===== config.mk =====
export PLATFORM = ihp-sg13g2
export DESIGN_NAME = mc_control_flat
export DESIGN_NICKNAME = d
export VERILOG_FILES = /design/src/rtl/mc_control_if.sv /design/src/rtl/mc_control.sv /design/src/flat_wrapper.sv
export SDC_FILE = /design/constraint.sdc
export NUM_CORES = 1
export LEC_CHECK = 0
export BUFFER_PORTS_ARGS = -buffer_cell sg13g2_buf_2
export CAP_MARGIN = 20
export CORE_MARGIN = 24
export CORE_UTILIZATION = 56
export CTS_BUF_LIST = sg13g2_buf_4 sg13g2_buf_8
export CTS_CLUSTER_SIZE = 8
export DETAILED_ROUTE_END_ITERATION = 12
export PLACE_DENSITY_LB_ADDON = 0.3
export SYNTH_ARGS = -nofsm -noshare
export SYNTH_HDL_FRONTEND = slang
export SYNTH_SLANG_ARGS = --single-unit

===== constraint.sdc =====
create_clock -name Clk -period 1 [get_ports Clk]
set_input_delay 0.05 -clock Clk [delete_from_list [all_inputs] [get_ports Clk]]
set_output_delay 0.05 -clock Clk [all_outputs]
set_load 0.005 [all_outputs]

===== src/rtl/mc_control_if.sv =====
// Purpose : signal bundle between the multicycle controller and its datapath/memory.
// Latency : none, wires only.
// Backpressure: MemReady is the only stall input; the controller holds a memory request until it sees MemReady.
//
// Ports (master = controller side):
//   Opcode, MemReady                       -> into controller
//   PCWrite .. ALUSrcA (1b enables/selects) -> out of controller
//   RegDst, MemtoReg, ALUSrcB, ALUOp, PCSource (2b selects) -> out of controller
//   State (4b debug), ErrCode (2b)          -> out of controller
interface mc_control_if;
    logic [5:0] Opcode;
    logic       MemReady;

    logic       PCWrite;
    logic       PCWriteCond;
    logic       IorD;
    logic       MemRead;
    logic       MemWrite;
    logic       IRWrite;
    logic       RegWrite;
    logic       ALUSrcA;

    logic [1:0] RegDst;
    logic [1:0] MemtoReg;
    logic [1:0] ALUSrcB;
    logic [1:0] ALUOp;
    logic [1:0] PCSource;

    logic [3:0] State;
    logic [1:0] ErrCode;

    modport master (
        input  Opcode, MemReady,
        output PCWrite, PCWriteCond, IorD, MemRead, MemWrite, IRWrite, RegWrite, ALUSrcA,
        output RegDst, MemtoReg, ALUSrcB, ALUOp, PCSource,
        output State, ErrCode
    );

    modport slave (
        output Opcode, MemReady,
        input  PCWrite, PCWriteCond, IorD, MemRead, MemWrite, IRWrite, RegWrite, ALUSrcA,
        input  RegDst, MemtoReg, ALUSrcB, ALUOp, PCSource,
        input  State, ErrCode
    );
endinterface


===== src/rtl/mc_control.sv =====
// Purpose : multicycle MIPS-style control FSM (fetch/decode/execute/mem/writeback) with memory-wait timeout.
// Latency : R-type/addi/slti 4 cycles, lw 5, sw 4, beq/j/jal 3, plus one cycle per MemReady=0 wait.
// Backpressure: FETCH, MEMRD and MEMWR stall while MemReady=0; after TIMEOUT stalled cycles the FSM parks in ERR.
//
// Ports:
//   Clk      : single clock, rising edge
//   Reset_n  : synchronous active-low reset; also forces every output to 0 while low
//   bus      : mc_control_if.master (Opcode/MemReady in, datapath controls, State, ErrCode out)
// Parameters:
//   TIMEOUT        : max consecutive MemReady=0 cycles tolerated in a memory state, 0 = never time out
//   ILLEGAL_AS_NOP : 1 = unknown opcode returns to FETCH, 0 = unknown opcode parks in ERR
module mc_control #(
    parameter int TIMEOUT        = 15,
    parameter bit ILLEGAL_AS_NOP = 1'b0
) (
    input  logic         Clk,
    input  logic         Reset_n,
    mc_control_if.master bus
);

    typedef enum logic [3:0] {
        FETCH  = 4'd0,
        DECODE = 4'd1,
        MEMADR = 4'd2,
        MEMRD  = 4'd3,
        MEMWB  = 4'd4,
        MEMWR  = 4'd5,
        RTEX   = 4'd6,
        ALUWB  = 4'd7,
        BEQ    = 4'd8,
        JMP    = 4'd9,
        IMMEX  = 4'd10,
        JALWB  = 4'd11,
        ERR    = 4'd12
    } state_t;

    localparam logic [5:0] OP_RTYPE = 6'h00;
    localparam logic [5:0] OP_J     = 6'h02;
    localparam logic [5:0] OP_JAL   = 6'h03;
    localparam logic [5:0] OP_BEQ   = 6'h04;
    localparam logic [5:0] OP_ADDI  = 6'h08;
    localparam logic [5:0] OP_SLTI  = 6'h0a;
    localparam logic [5:0] OP_LW    = 6'h23;
    localparam logic [5:0] OP_SW    = 6'h2b;

    localparam logic [1:0] ERR_NONE    = 2'b00;
    localparam logic [1:0] ERR_ILLEGAL = 2'b01;
    localparam logic [1:0] ERR_TIMEOUT = 2'b10;

    localparam logic [1:0] ALU_FUNCT = 2'b00;
    localparam logic [1:0] ALU_SUB   = 2'b01;
    localparam logic [1:0] ALU_SLT   = 2'b10;
    localparam logic [1:0] ALU_ADD   = 2'b11;

    // Counter only has to reach TIMEOUT; a disabled timeout still needs a 1-bit counter.
    localparam int             CW   = (TIMEOUT > 0) ? $clog2(TIMEOUT + 1) : 1;
    localparam logic [CW-1:0]  TMAX = CW'(TIMEOUT);

    state_t          state;
    logic [CW-1:0]   wait_cnt;
    logic [5:0]      opreg;
    logic [1:0]      errcode;

    logic            wait_st;
    logic            mem_stall;
    logic            timeout_hit;

    // A memory-wait state that has not seen its completion strobe this cycle.
    assign wait_st     = (state == FETCH) || (state == MEMRD) || (state == MEMWR);
    assign mem_stall   = wait_st && !bus.MemReady;
    // MemReady=1 on the TIMEOUT-th count wins: the stall term is false, so no error.
    assign timeout_hit = (TIMEOUT > 0) && mem_stall && (wait_cnt == TMAX);

    // ------------------------------------------------------------------
    // State, wait counter, latched opcode and sticky error code
    // ------------------------------------------------------------------
    always_ff @(posedge Clk) begin
        if (!Reset_n) begin
            state    <= FETCH;
            wait_cnt <= '0;
            opreg    <= '0;
            errcode  <= ERR_NONE;
        end else begin
            // Staying in a wait state only ever happens on a stall, so counting
            // stalls and clearing otherwise gives "cleared on entry" for free.
            if (mem_stall && !timeout_hit)
                wait_cnt <= wait_cnt + 1'b1;
            else
                wait_cnt <= '0;

            case (state)
                FETCH: begin
                    if (bus.MemReady)
                        state <= DECODE;
                    else if (timeout_hit) begin
                        state   <= ERR;
                        errcode <= ERR_TIMEOUT;
                    end
                end

                DECODE: begin
                    opreg <= bus.Opcode;
                    case (bus.Opcode)
                        OP_LW, OP_SW:     state <= MEMADR;
                        OP_RTYPE:         state <= RTEX;
                        OP_BEQ:           state <= BEQ;
                        OP_J:             state <= JMP;
                        OP_JAL:           state <= JALWB;
                        OP_ADDI, OP_SLTI: state <= IMMEX;
                        default: begin
                            if (ILLEGAL_AS_NOP)
                                state <= FETCH;
                            else begin
                                state   <= ERR;
                                errcode <= ERR_ILLEGAL;
                            end
                        end
                    endcase
                end

                MEMADR: state <= (opreg == OP_LW) ? MEMRD : MEMWR;

                MEMRD: begin
                    if (bus.MemReady)
                        state <= MEMWB;
                    else if (timeout_hit) begin
                        state   <= ERR;
                        errcode <= ERR_TIMEOUT;
                    end
                end

                MEMWR: begin
                    if (bus.MemReady)
                        state <= FETCH;
                    else if (timeout_hit) begin
                        state   <= ERR;
                        errcode <= ERR_TIMEOUT;
                    end
                end

                RTEX, IMMEX:             state <= ALUWB;
                MEMWB, ALUWB, BEQ, JMP,
                JALWB:                   state <= FETCH;

                // Only reset leaves ERR.
                ERR:                     state <= ERR;

                // Unused encodings recover to a clean fetch.
                default:                 state <= FETCH;
            endcase
        end
    end

    // ------------------------------------------------------------------
    // Control decode. Combinational from the state register because
    // IRWrite/PCWrite in FETCH must follow MemReady in the same cycle and
    // everything must drop to 0 the moment Reset_n goes low.
    // ------------------------------------------------------------------
    always_comb begin
        bus.PCWrite     = 1'b0;
        bus.PCWriteCond = 1'b0;
        bus.IorD        = 1'b0;
        bus.MemRead     = 1'b0;
        bus.MemWrite    = 1'b0;
        bus.IRWrite     = 1'b0;
        bus.RegWrite    = 1'b0;
        bus.ALUSrcA     = 1'b0;
        bus.RegDst      = 2'b00;
        bus.MemtoReg    = 2'b00;
        bus.ALUSrcB     = 2'b00;
        bus.ALUOp       = 2'b00;
        bus.PCSource    = 2'b00;
        bus.State       = state;
        bus.ErrCode     = errcode;

        case (state)
            FETCH: begin
                bus.MemRead = 1'b1;
                bus.ALUSrcB = 2'b01;
                bus.ALUOp   = ALU_ADD;
                bus.IRWrite = bus.MemReady;
                bus.PCWrite = bus.MemReady;
            end
            DECODE: begin
                bus.ALUSrcB = 2'b11;
                bus.ALUOp   = ALU_ADD;
            end
            MEMADR: begin
                bus.ALUSrcA = 1'b1;
                bus.ALUSrcB = 2'b10;
                bus.ALUOp   = ALU_ADD;
            end
            MEMRD: begin
                bus.MemRead = 1'b1;
                bus.IorD    = 1'b1;
            end
            MEMWB: begin
                bus.RegWrite = 1'b1;
                bus.MemtoReg = 2'b01;
            end
            MEMWR: begin
                bus.MemWrite = 1'b1;
                bus.IorD     = 1'b1;
            end
            RTEX: begin
                bus.ALUSrcA = 1'b1;
                bus.ALUOp   = ALU_FUNCT;
            end
            IMMEX: begin
                bus.ALUSrcA = 1'b1;
                bus.ALUSrcB = 2'b10;
                bus.ALUOp   = (opreg == OP_SLTI) ? ALU_SLT : ALU_ADD;
            end
            ALUWB: begin
                bus.RegWrite = 1'b1;
                bus.RegDst   = (opreg == OP_RTYPE) ? 2'b01 : 2'b00;
            end
            BEQ: begin
                bus.ALUSrcA     = 1'b1;
                bus.ALUOp       = ALU_SUB;
                bus.PCWriteCond = 1'b1;
                bus.PCSource    = 2'b01;
            end
            JMP: begin
                bus.PCWrite  = 1'b1;
                bus.PCSource = 2'b10;
            end
            JALWB: begin
                bus.RegDst   = 2'b10;
                bus.MemtoReg = 2'b10;
                bus.RegWrite = 1'b1;
                bus.PCWrite  = 1'b1;
                bus.PCSource = 2'b10;
            end
            default: ; // ERR and unused encodings: all enables low
        endcase

        if (!Reset_n) begin
            bus.PCWrite     = 1'b0;
            bus.PCWriteCond = 1'b0;
            bus.IorD        = 1'b0;
            bus.MemRead     = 1'b0;
            bus.MemWrite    = 1'b0;
            bus.IRWrite     = 1'b0;
            bus.RegWrite    = 1'b0;
            bus.ALUSrcA     = 1'b0;
            bus.RegDst      = 2'b00;
            bus.MemtoReg    = 2'b00;
            bus.ALUSrcB     = 2'b00;
            bus.ALUOp       = 2'b00;
            bus.PCSource    = 2'b00;
            bus.State       = 4'd0;
            bus.ErrCode     = 2'b00;
        end
    end

endmodule


===== src/flat_wrapper.sv =====
// flat-port wrapper written by rule: the top's interface ports become plain ports
module mc_control_flat 
#(
    parameter int TIMEOUT        = 15,
    parameter bit ILLEGAL_AS_NOP = 1'b0
)
  (Clk, Reset_n, bus_Opcode, bus_MemReady, bus_PCWrite, bus_PCWriteCond, bus_IorD, bus_MemRead, bus_MemWrite, bus_IRWrite, bus_RegWrite, bus_ALUSrcA, bus_RegDst, bus_MemtoReg, bus_ALUSrcB, bus_ALUOp, bus_PCSource, bus_State, bus_ErrCode);
  mc_control_if bus_i ();
  input  logic Clk;
  input  logic Reset_n;
  input wire logic [$bits(bus_i.Opcode)-1:0] bus_Opcode;
  input wire logic [$bits(bus_i.MemReady)-1:0] bus_MemReady;
  output wire logic [$bits(bus_i.PCWrite)-1:0] bus_PCWrite;
  output wire logic [$bits(bus_i.PCWriteCond)-1:0] bus_PCWriteCond;
  output wire logic [$bits(bus_i.IorD)-1:0] bus_IorD;
  output wire logic [$bits(bus_i.MemRead)-1:0] bus_MemRead;
  output wire logic [$bits(bus_i.MemWrite)-1:0] bus_MemWrite;
  output wire logic [$bits(bus_i.IRWrite)-1:0] bus_IRWrite;
  output wire logic [$bits(bus_i.RegWrite)-1:0] bus_RegWrite;
  output wire logic [$bits(bus_i.ALUSrcA)-1:0] bus_ALUSrcA;
  output wire logic [$bits(bus_i.RegDst)-1:0] bus_RegDst;
  output wire logic [$bits(bus_i.MemtoReg)-1:0] bus_MemtoReg;
  output wire logic [$bits(bus_i.ALUSrcB)-1:0] bus_ALUSrcB;
  output wire logic [$bits(bus_i.ALUOp)-1:0] bus_ALUOp;
  output wire logic [$bits(bus_i.PCSource)-1:0] bus_PCSource;
  output wire logic [$bits(bus_i.State)-1:0] bus_State;
  output wire logic [$bits(bus_i.ErrCode)-1:0] bus_ErrCode;
  assign bus_i.Opcode = bus_Opcode;
  assign bus_i.MemReady = bus_MemReady;
  assign bus_PCWrite = bus_i.PCWrite;
  assign bus_PCWriteCond = bus_i.PCWriteCond;
  assign bus_IorD = bus_i.IorD;
  assign bus_MemRead = bus_i.MemRead;
  assign bus_MemWrite = bus_i.MemWrite;
  assign bus_IRWrite = bus_i.IRWrite;
  assign bus_RegWrite = bus_i.RegWrite;
  assign bus_ALUSrcA = bus_i.ALUSrcA;
  assign bus_RegDst = bus_i.RegDst;
  assign bus_MemtoReg = bus_i.MemtoReg;
  assign bus_ALUSrcB = bus_i.ALUSrcB;
  assign bus_ALUOp = bus_i.ALUOp;
  assign bus_PCSource = bus_i.PCSource;
  assign bus_State = bus_i.State;
  assign bus_ErrCode = bus_i.ErrCode;
  mc_control #(.TIMEOUT(TIMEOUT), .ILLEGAL_AS_NOP(ILLEGAL_AS_NOP)) u_core (.Clk(Clk), .Reset_n(Reset_n), .bus(bus_i));
endmodule

# Yosys cells after proc, flatten, opt, wreduce, memory -nomap -nowiden
# Cells that the tools add are included.
classes:
  reduce_logical: 25
  n_eq_ne: 25
  muxes: 41
  addsub: 1
op_table:
  columns: ["cell", "n"]
  rows:
  - ["4-bit case mux with 7 select lines", 1]
  - ["4-bit == test (second input constant)", 6]
  - ["4-bit case mux with 6 select lines", 1]
  - ["4-bit 2-to-1 mux", 5]
  - ["6-bit by 4-bit == test with 1-bit output (second input constant)", 3]
  - ["6-bit == test (second input constant)", 3]
  - ["2-bit 2-to-1 mux", 9]
  - ["1-bit 2-to-1 mux", 17]
  - ["4-bit by 3-bit == test with 1-bit output (second input constant)", 4]
  - ["2-bit case mux with 2 select lines", 4]
  - ["2-bit OR reduction", 7]
  - ["6-bit by 2-bit == test with 1-bit output (second input constant)", 2]
  - ["6-bit logical NOT", 2]
  - ["2-bit case mux with 3 select lines", 2]
  - ["3-bit OR reduction", 3]
  - ["4-bit by 2-bit == test with 1-bit output (second input constant)", 2]
  - ["8-bit OR reduction", 1]
  - ["6-bit by 3-bit == test with 1-bit output (second input constant)", 1]
  - ["4-bit by 1-bit adder with 4-bit output (second input constant)", 1]
  - ["4-bit by 1-bit == test with 1-bit output (second input constant)", 1]
  - ["4-bit logical NOT", 1]
  - ["2-bit != test (second input constant)", 2]
  - ["4-bit AND reduction", 1]
  - ["4-bit OR reduction", 1]
  - ["other kinds (8)", 12]
word_totals:
  reg_bits: 16
  word_cells: 96
  out_inout_bits: 24

# Depth between registers and ports, before layout
# Gate-level depths: netlist of the first run.
depth:
  depth_word: 8
  ltp_mapped: 6

# Worst setup path before layout of the first run
# No wires, ideal clock.
synth_path:
  path_type: "reg-to-reg"
  from: "register u_core.state[0]"
  to: "register u_core.state[2]"
  setup_ns: 0.126
  stages_incl_launch_ff: 6
  arrival_time_ns: 0.775
  n_path_buf: 0
  slack_ns: 0.099
  path_cell_list: "dfrbpq_1 > nor2b_2 > nand2_2 > a221oi_1 > nor4_1 > a21oi_1"
synth_via:
  elab_chain_cells: 8
synth_lines:
  columns: ["element", "line_no", "text"]
  rows:
  - ["from (decl)", "mc_control.sv:59", "state_t state;"]
  - ["from (signal assigned)", "mc_control.sv:121", "MEMADR: state <= (opreg == OP_LW) ? MEMRD : MEMWR;"]
  - ["4-bit by 2-bit == test with 1-bit output or 4-bit logical NOT (tied branches)", "mc_control.sv:69, mc_control.sv:91", null]
  - ["1-bit logical OR (2 in series)", "mc_control.sv:69", "assign wait_st = (state == FETCH) || (state == MEMRD) || (state == MEMWR);"]
  - ["1-bit logical AND", "mc_control.sv:70", "assign mem_stall = wait_st && !bus.MemReady;"]
  - ["1-bit logical AND", "mc_control.sv:72", "assign timeout_hit = (TIMEOUT > 0) && mem_stall && (wait_cnt == TMAX);"]
  - ["4-bit 2-to-1 mux", null, null]
  - ["4-bit 2-to-1 mux (on tied branches)", null, null]
  - ["4-bit case mux with 7 select lines *", "mc_control.sv:91", "case (state)"]
# Mark *: on every way between the ends. The rest lies on a longest branch, timed or not.
# A chain may end at the register's enable or synchronous reset.

# Final worst setup path of the first run
layout_path:
  from: "register u_core.state[0]"
  to: "register u_core.state[0]"
# Same word-level chain as after synthesis.

==> results of run 1 <==
==> sequential cells by signal, indices dropped and copies added (netlist names) <==
register	cells
u_core.opreg	6
u_core.wait_cnt	4
u_core.state	4
u_core.errcode	2
==> what timing repair did <==
| action | CTS | global route |
|---|---|---|
| endpoints found under the setup margin | 26 | 32 |
| setup buffers | 9 | 17 |
| gates cloned | 0 | 0 |
| pin swaps | 6 | 8 |
| gates resized for setup | 32 | 18 |
==> per-stage QoR <==
step | power [W] | cell area [sq um] | util, % | hold WS [ns]
6_report | 0.001850 | 3264 | 85.83 | 0.1409
5_1_grt | 0.001921 | 3264 | 85.83 | 0.1264
4_1_cts | 0.001742 | 3088 | 81.20 | 0.09334
3_5_place_dp | 0.001341 | 2778 | 73.04 | 0.3205
3_3_place_gp | 0.001328 | 2778 | 73.04 | 0.2948
2_1_floorplan | 0.001190 | 2341 | - | 0.1793
==> synth_stat cells (4+ instances only) <==
cell type  instances
nand2_1           11
nor4_1             4
nand2b_1           5
mux2_1             7
nand3_1            9
dfrbpq_1          16
nor3_1            10
inv_1              8
nor2b_1            8
and2_1            13
buf_1              7
o21ai_1           11
nor2_1            21
a21oi_1            8
==> layout by cell type (no fill, tap or decap), drive strengths merged, types with 5 or more instances in the layout <==
cell type	n
nor4	5
inv	8
dfrbpq	16
nand2	12
nor2b	9
o21ai	11
nor2	22
nor3	10
and2	13
mux2	7
nand3	9
tiehi	16
nand2b	5
a21oi	8
buf	90
==> power by group through the flow <==
stage                     Combinational [W]  Sequential (W)  Clock, W
after CTS                          0.000446        0.000956  0.000340
after floorplan                    0.000238        0.000952         0
after global routing               0.000587        0.000963  0.000371
after global placement             0.000369        0.000959         0
final                              0.000550        0.000961  0.000340
after detailed placement           0.000378        0.000963         0
==> worst paths after layout <==
kind | to | cells past startpoint | slack [ns]
setup reg to reg | u_core.state[0]$_SDFF_PN0_ | 6 | -0.12
hold reg to reg | u_core.errcode[1]$_SDFFE_PN0P_ | 2 | 0.33
setup / recovery | u_core.state[0]$_SDFF_PN0_ | 6 | -0.12
hold / removal | u_core.wait_cnt[0]$_SDFF_PN0_ | 3 | 0.14
==> worst max-delay path: stages, from the launching register on <==
cell and delay (ns):
dfrbpq_2 0.24, buf_1 0.11, nor2b_2 0.14, nand2_2 0.09
nor3_1 0.15, a221oi_1 0.14, a21oi_1 0.12
==> cell type report <==
type | instances | share of cell area (%)
multi-input cells | 133 | 43.69
repair buffers | 85 | 24.74
flip-flops and latches | 16 | 24.24
tie cells | 16 | 3.558
clock buffers | 5 | 2.223
inverters | 8 | 1.556
==> layer usage <==
layer	part of all wire [%]	vias to the layer above
Metal5	0.35	-
Metal1	-	762
Metal4	13	7
Metal3	40	147
Metal2	46	782
==> kinds of logic (layout without fill, tap and decap cells) <==
group | after synthesis | count (layout) | share of synthesized area (%)
AOI/OAI and AO/OA | 26 | 26 | 11.79
buffers and inverters | 18 | 98 | 5.447
other | 1 | 16 | 0.3252
muxes | 7 | 7 | 5.691
and+or+nand+nor | 95 | 95 | 38.38
DFF | 16 | 16 | 35.12
xor gates and xnor gates | 5 | 5 | 3.252
==> summary.md, run 1 <==
| Metric | Value |
|---|---|
| Post-route Metal2 wirelength | 3412 um |
| Switch Pwr | 0.0004769 W |
| Multi-input gate area | 0.001426 sq mm |
| Max-fanout violation count | 0 |
| Final worst-path setup slack | -0.1244 ns |
| Setup TNS | -1.323 ns |
| Cell Area, Synth | 0.002232 sq mm |
| Number of fill cells | 136 |
| Total wire length | 7416 um |
| Placer Congestion | 0.5584 |
| Outcome | finished, violations left |
| Metal3 Resource Use GR | 9.763% |
| Min-delay src | Reset_n |
| Mapped Avg Cell Area | 13.28 sq um |
| Critical path type | flop to flop |
| DR iter-0 viols | 281 |
| Fin crit share | 112.4% |
| Area Growth Syn to Fin | 46.26% |
| N_diodes | 0 |
| Clk slew on worst S/H paths | 0.04 ns |
| Slew @ Worst Pin | 0.2532 ns |
| Flop pwr share | 51.9% |
| Core Rows | 16 |
| Hold Crit Class | primary input to flop |
| # IOs | 33 |
| Max-cap violation count | 0 |
| Top_reg_cell synth | dfrbpq_1 |
| Fmax | 889.4 MHz |
| H-tree depth | 2 |
| Logic pwr share | 29.7% |
| Sequential cell area fraction in the yosys report | 35.12% |
| CTS max path bufs | 2 |
| Share of cells above drive strength 1 | 30.42% |
| Switching share of power | 25.78% |
| Cells after DPL | 235 |
| Synth top area cells | dfrbpq_1, nor2_1, mux2_1 |
| Grt Metal2 use | 17.32% |
| Post-route ant nets | 0 |
| Area leader, netlist | dfrbpq_1 |
| Initial antenna violation count | 0 |
| Number of well taps | 0 |
| Gr usage total | 6.664% |
| Number of setup violations in the final report | 24 |
| CTS buffer count | 5 |
| Total gr overflow | 0 |
| Synth top area share | 35.12% |
| RSZ-0062 raised after global routing | yes |
| Setup crit start | u_core.state[0]$_SDFF_PN0_ |
| Syn. warnings | 1 |
| Critical Path AT | 1.17 ns |
| Clk root buf | buf_4 |
| Crit end category | flop |
| Die width | 111.1 um |
| Storage element area | 791.1 sq um |
| Peak VDD IR | 8370 uV |
| Cts hold-fix bufs | 0 |
| Clock Sinks | 16 |
| CP Launch Type | flop |
| Vias in the first global route | 1490 |
| Critical path fanouts, max | 6 |
| Die height | 111.1 um |
| Final clock skew | 0.003559 ns |
| Via Count | 1698 |
| Placement Setup Slack | -0.07139 ns |
| Drt first pass iters | 4 |
| Wire length on Metal3 | 2981 um |
| RR Startpoint | u_core.state[0]$_SDFF_PN0_ |
| Initial Util | 58.68% |
| Metal4 global-route usage | 0.5785% |
| Post-DR wirelength/cell | 28.20 um |
| Synth Instances | 168 |
| Number of I/O port buffers | 32 |
| Rel. slew slack | 89.90% |
| Pwr Density | 566.8 mW/mm^2 |
| Failing checks | negative setup slack |
| Skew-Pair Late Insertion Delay | 0.18 ns |
| DRC | 0 |
| Leak pwr | 61.84 nW |
| Fin. Hold Viols | 0 |
| Fin nets | 274 |
| Core area | 0.003803 sq mm |
| Cell variety after synth | 29 |
| Critical Path RT | 1.05 ns |
| Pin count of the biggest net entering global routing | 9 |
| Post-DR vias/cell | 6.456 |
| Metal4 WL post-DR | 996 um |
| CTS tree | done |
| Die footprint | 0.01235 sq mm |
| Fin cells | 263 |
| Dpl hpwl | 4315 um |
| Internal | 0.001373 W |
| Max-slew violation count | 0 |
| GRT Max-Usage Layer | Metal2 |
| First-pass GRT wire length | 9280 um |
| Min cycle time layout | 1.124 ns |
| Clk pwr share | 18.4% |
| Yosys reg bits | 16 |
Power figures use the tool's default switching activity.
==> run 2, diff against run 1 <==
- GPL_ROUTABILITY_DRIVEN: not set -> 0
- PLACE_DENSITY: not set -> 0.83
- PLACE_DENSITY_LB_ADDON: 0.3 -> not set
==> summary.md, run 2 (synthesis results as in run 1) <==
| Metric | Value |
|---|---|
| Post-route Metal2 wirelength | 3058 um (was 3412 um) |
| Vias in the first global route | 1492 (was 1490) |
| Post-DR vias/cell | 6.416 (was 6.456) |
| Initial Util | 58.68% (unchanged) |
| H-tree depth | 2 (unchanged) |
| Dpl hpwl | 4538 um (was 4315 um) |
| First-pass GRT wire length | 8949 um (was 9280 um) |
| Number of setup violations in the final report | 11 (was 24) |
| Gr usage total | 6.472% (was 6.664%) |
| Via Count | 1636 (was 1698) |
| Top Registers | u_core.opreg (6), u_core.state (4), u_core.wait_cnt (4) (unchanged) |
| Share of cells above drive strength 1 | 31.76% (was 30.42%) |
| Fin nets | 266 (was 274) |
| Final clock skew | 0.002801 ns (was 0.003559 ns) |
| Crit end category | flop (unchanged) |
| Fin crit share | 106.0% (was 112.4%) |
| Max-slew violation count | 0 (unchanged) |
| Outcome | finished, violations left (unchanged) |
| Initial antenna violation count | 0 (unchanged) |
| Min cycle time layout | 1.060 ns (was 1.124 ns) |
| Placement Setup Slack | -0.01467 ns (was -0.07139 ns) |
| Peak VDD IR | 8048 uV (was 8370 uV) |
| Area Growth Syn to Fin | 40.89% (was 46.26%) |
| CP Launch Type | flop (unchanged) |
| Total gr overflow | 0 (unchanged) |
| Post-DR wirelength/cell | 26.00 um (was 28.20 um) |
| Clk root buf | buf_4 (unchanged) |
| DRC | 0 (unchanged) |
| Leak pwr | 66.34 nW (was 61.84 nW) |
| Fin cells | 255 (was 263) |
| Cells after DPL | 235 (unchanged) |
| CTS max path bufs | 2 (unchanged) |
| RSZ-0062 raised after global routing | yes (unchanged) |
| # IOs | 33 (unchanged) |
| Max-fanout violation count | 0 (unchanged) |
| Rel. slew slack | 90.76% (was 89.90%) |
| Number of fill cells | 143 (was 136) |
| Clock Sinks | 16 (unchanged) |
| Critical Path AT | 1.11 ns (was 1.17 ns) |
| Fin area | 0.003144 sq mm (was 0.003264 sq mm) |
| Die height | 111.1 um (unchanged) |
| Post-DP Area | 0.002778 sq mm (unchanged) |
| CTS buffer count | 5 (unchanged) |
| Most common cell after layout, fill and taps aside | buf_2 (was buf_1) |
| Reg with most FFs | u_core.opreg (unchanged) |
| Skew-Pair Late Insertion Delay | 0.18 ns (about the same) |
| Max reg flops | 6 (unchanged) |
| Pwr Density | 573.9 mW/mm^2 (was 566.8 mW/mm^2) |
| Die width | 111.1 um (unchanged) |
| Wire length on Metal3 | 2884 um (was 2981 um) |
| Cts hold-fix bufs | 0 (unchanged) |
| Clk slew on worst S/H paths | 0.04 ns (about the same) |
| Hold Crit Class | primary input to flop (unchanged) |
| Critical Path RT | 1.05 ns (about the same) |
| Slew @ Worst Pin | 0.2316 ns (was 0.2532 ns) |
| Max-cap violation count | 0 (unchanged) |
| Die footprint | 0.01235 sq mm (unchanged) |
| Critical path type | flop to flop (unchanged) |
| Fmax | 943.4 MHz (was 889.4 MHz) |
| Total wire length | 6629 um (was 7416 um) |
| Core Rows | 16 (unchanged) |
| Pin count of the biggest net entering global routing | 9 (unchanged) |
| Metal4 WL post-DR | 687 um (was 996 um) |
| Fin. Hold Viols | 0 (unchanged) |
| Failing checks | negative setup slack (unchanged) |
| Post-route ant nets | 0 (unchanged) |
| Drt first pass iters | 4 (unchanged) |
| Critical path fanouts, max | 4 (was 6) |
| N_diodes | 0 (unchanged) |
| Most frequent cells in the layout | buf_2, buf_1, nor2_1 (was buf_1, buf_2, nor2_1, tiehi) |
| CTS tree | done (unchanged) |
| Setup TNS | -0.2633 ns (was -1.323 ns) |
| Core area | 0.003803 sq mm (unchanged) |
| DR iter-0 viols | 195 (was 281) |
| Number of well taps | 0 (unchanged) |
| Final worst-path setup slack | -0.06004 ns (was -0.1244 ns) |
| Number of I/O port buffers | 32 (unchanged) |
[run 2: cell count changes in the layout (fill, tap and decap cells not counted), sizes merged]
cell	change
buf	-8
[run 2: final timing paths]
| kind | startpoint | end | slack (ns) | cells past startpoint |
|---|---|---|---|---|
| max reg2reg | u_core.state[2]$_SDFF_PN0_ | u_core.wait_cnt[1]$_SDFF_PN0_ | -0.06 | 5 |
| min | bus_Opcode[4] | u_core.opreg[4]$_SDFFE_PN0P_ | 0.15 | 3 |
| min reg2reg | u_core.errcode[1]$_SDFFE_PN0P_ | u_core.errcode[1]$_SDFFE_PN0P_ | 0.31 | 2 |
| max | u_core.state[2]$_SDFF_PN0_ | u_core.wait_cnt[1]$_SDFF_PN0_ | -0.06 | 5 |
[run 2: metal layers]
layer / share of wire, % / vias to the layer above / track usage [%]
Metal5: 0 / - / 0
Metal4: 10 / 0 / 0.3085
Metal3: 44 / 115 / 10.23
Metal2: 46 / 769 / 16.08
Metal1: - / 752 / -
[run 2: timing repair]
| action | 4_1_cts | 5_1_grt |
|---|---|---|
| endpoints found under the setup margin | 23 | 31 |
| gates resized for setup | 16 | 25 |
| setup buffers | 4 | 13 |
| hold endpoints to repair | 0 | 0 |
| pin swaps | 2 | 17 |
[run 2: power by group]
group / switching (W) / internal, W
clock: 0.000159 / 0.000183
combinational: 0.000259 / 0.000245
sequential: 0.0000305 / 0.000928
total: 0.000449 / 0.00136
[run 2: critical path, cell delays in order, from the launching register on]
cell	delay [ns]
dfrbpq_2	0.20
inv_1	0.09
mux2_1	0.20
nor3_1	0.14
nand2_1	0.17
nor2_1	0.12
[run 2: final cells by class]
class	instances	area (sq um)	share of cell area, %
clock buffer	5	72.58	2.308
inverter	8	47.17	1.500
multi-input combinational	133	1401	44.55
sequential	16	791.1	25.16
tie	16	116.1	3.693
timing repair buffer	77	716.7	22.79
[run 2: through the flow]
stage	total power, W	hold slack [ns]	utilization, %
4_1_cts	0.001702	0.1422	77.34
3_5_place_dp	0.001342	0.2986	73.04
3_3_place_gp	0.001324	0.2942	73.04
6_report	0.001805	0.1471	82.68
5_1_grt	0.001883	0.1610	82.68
2_1_floorplan	0.001190	0.1793	-
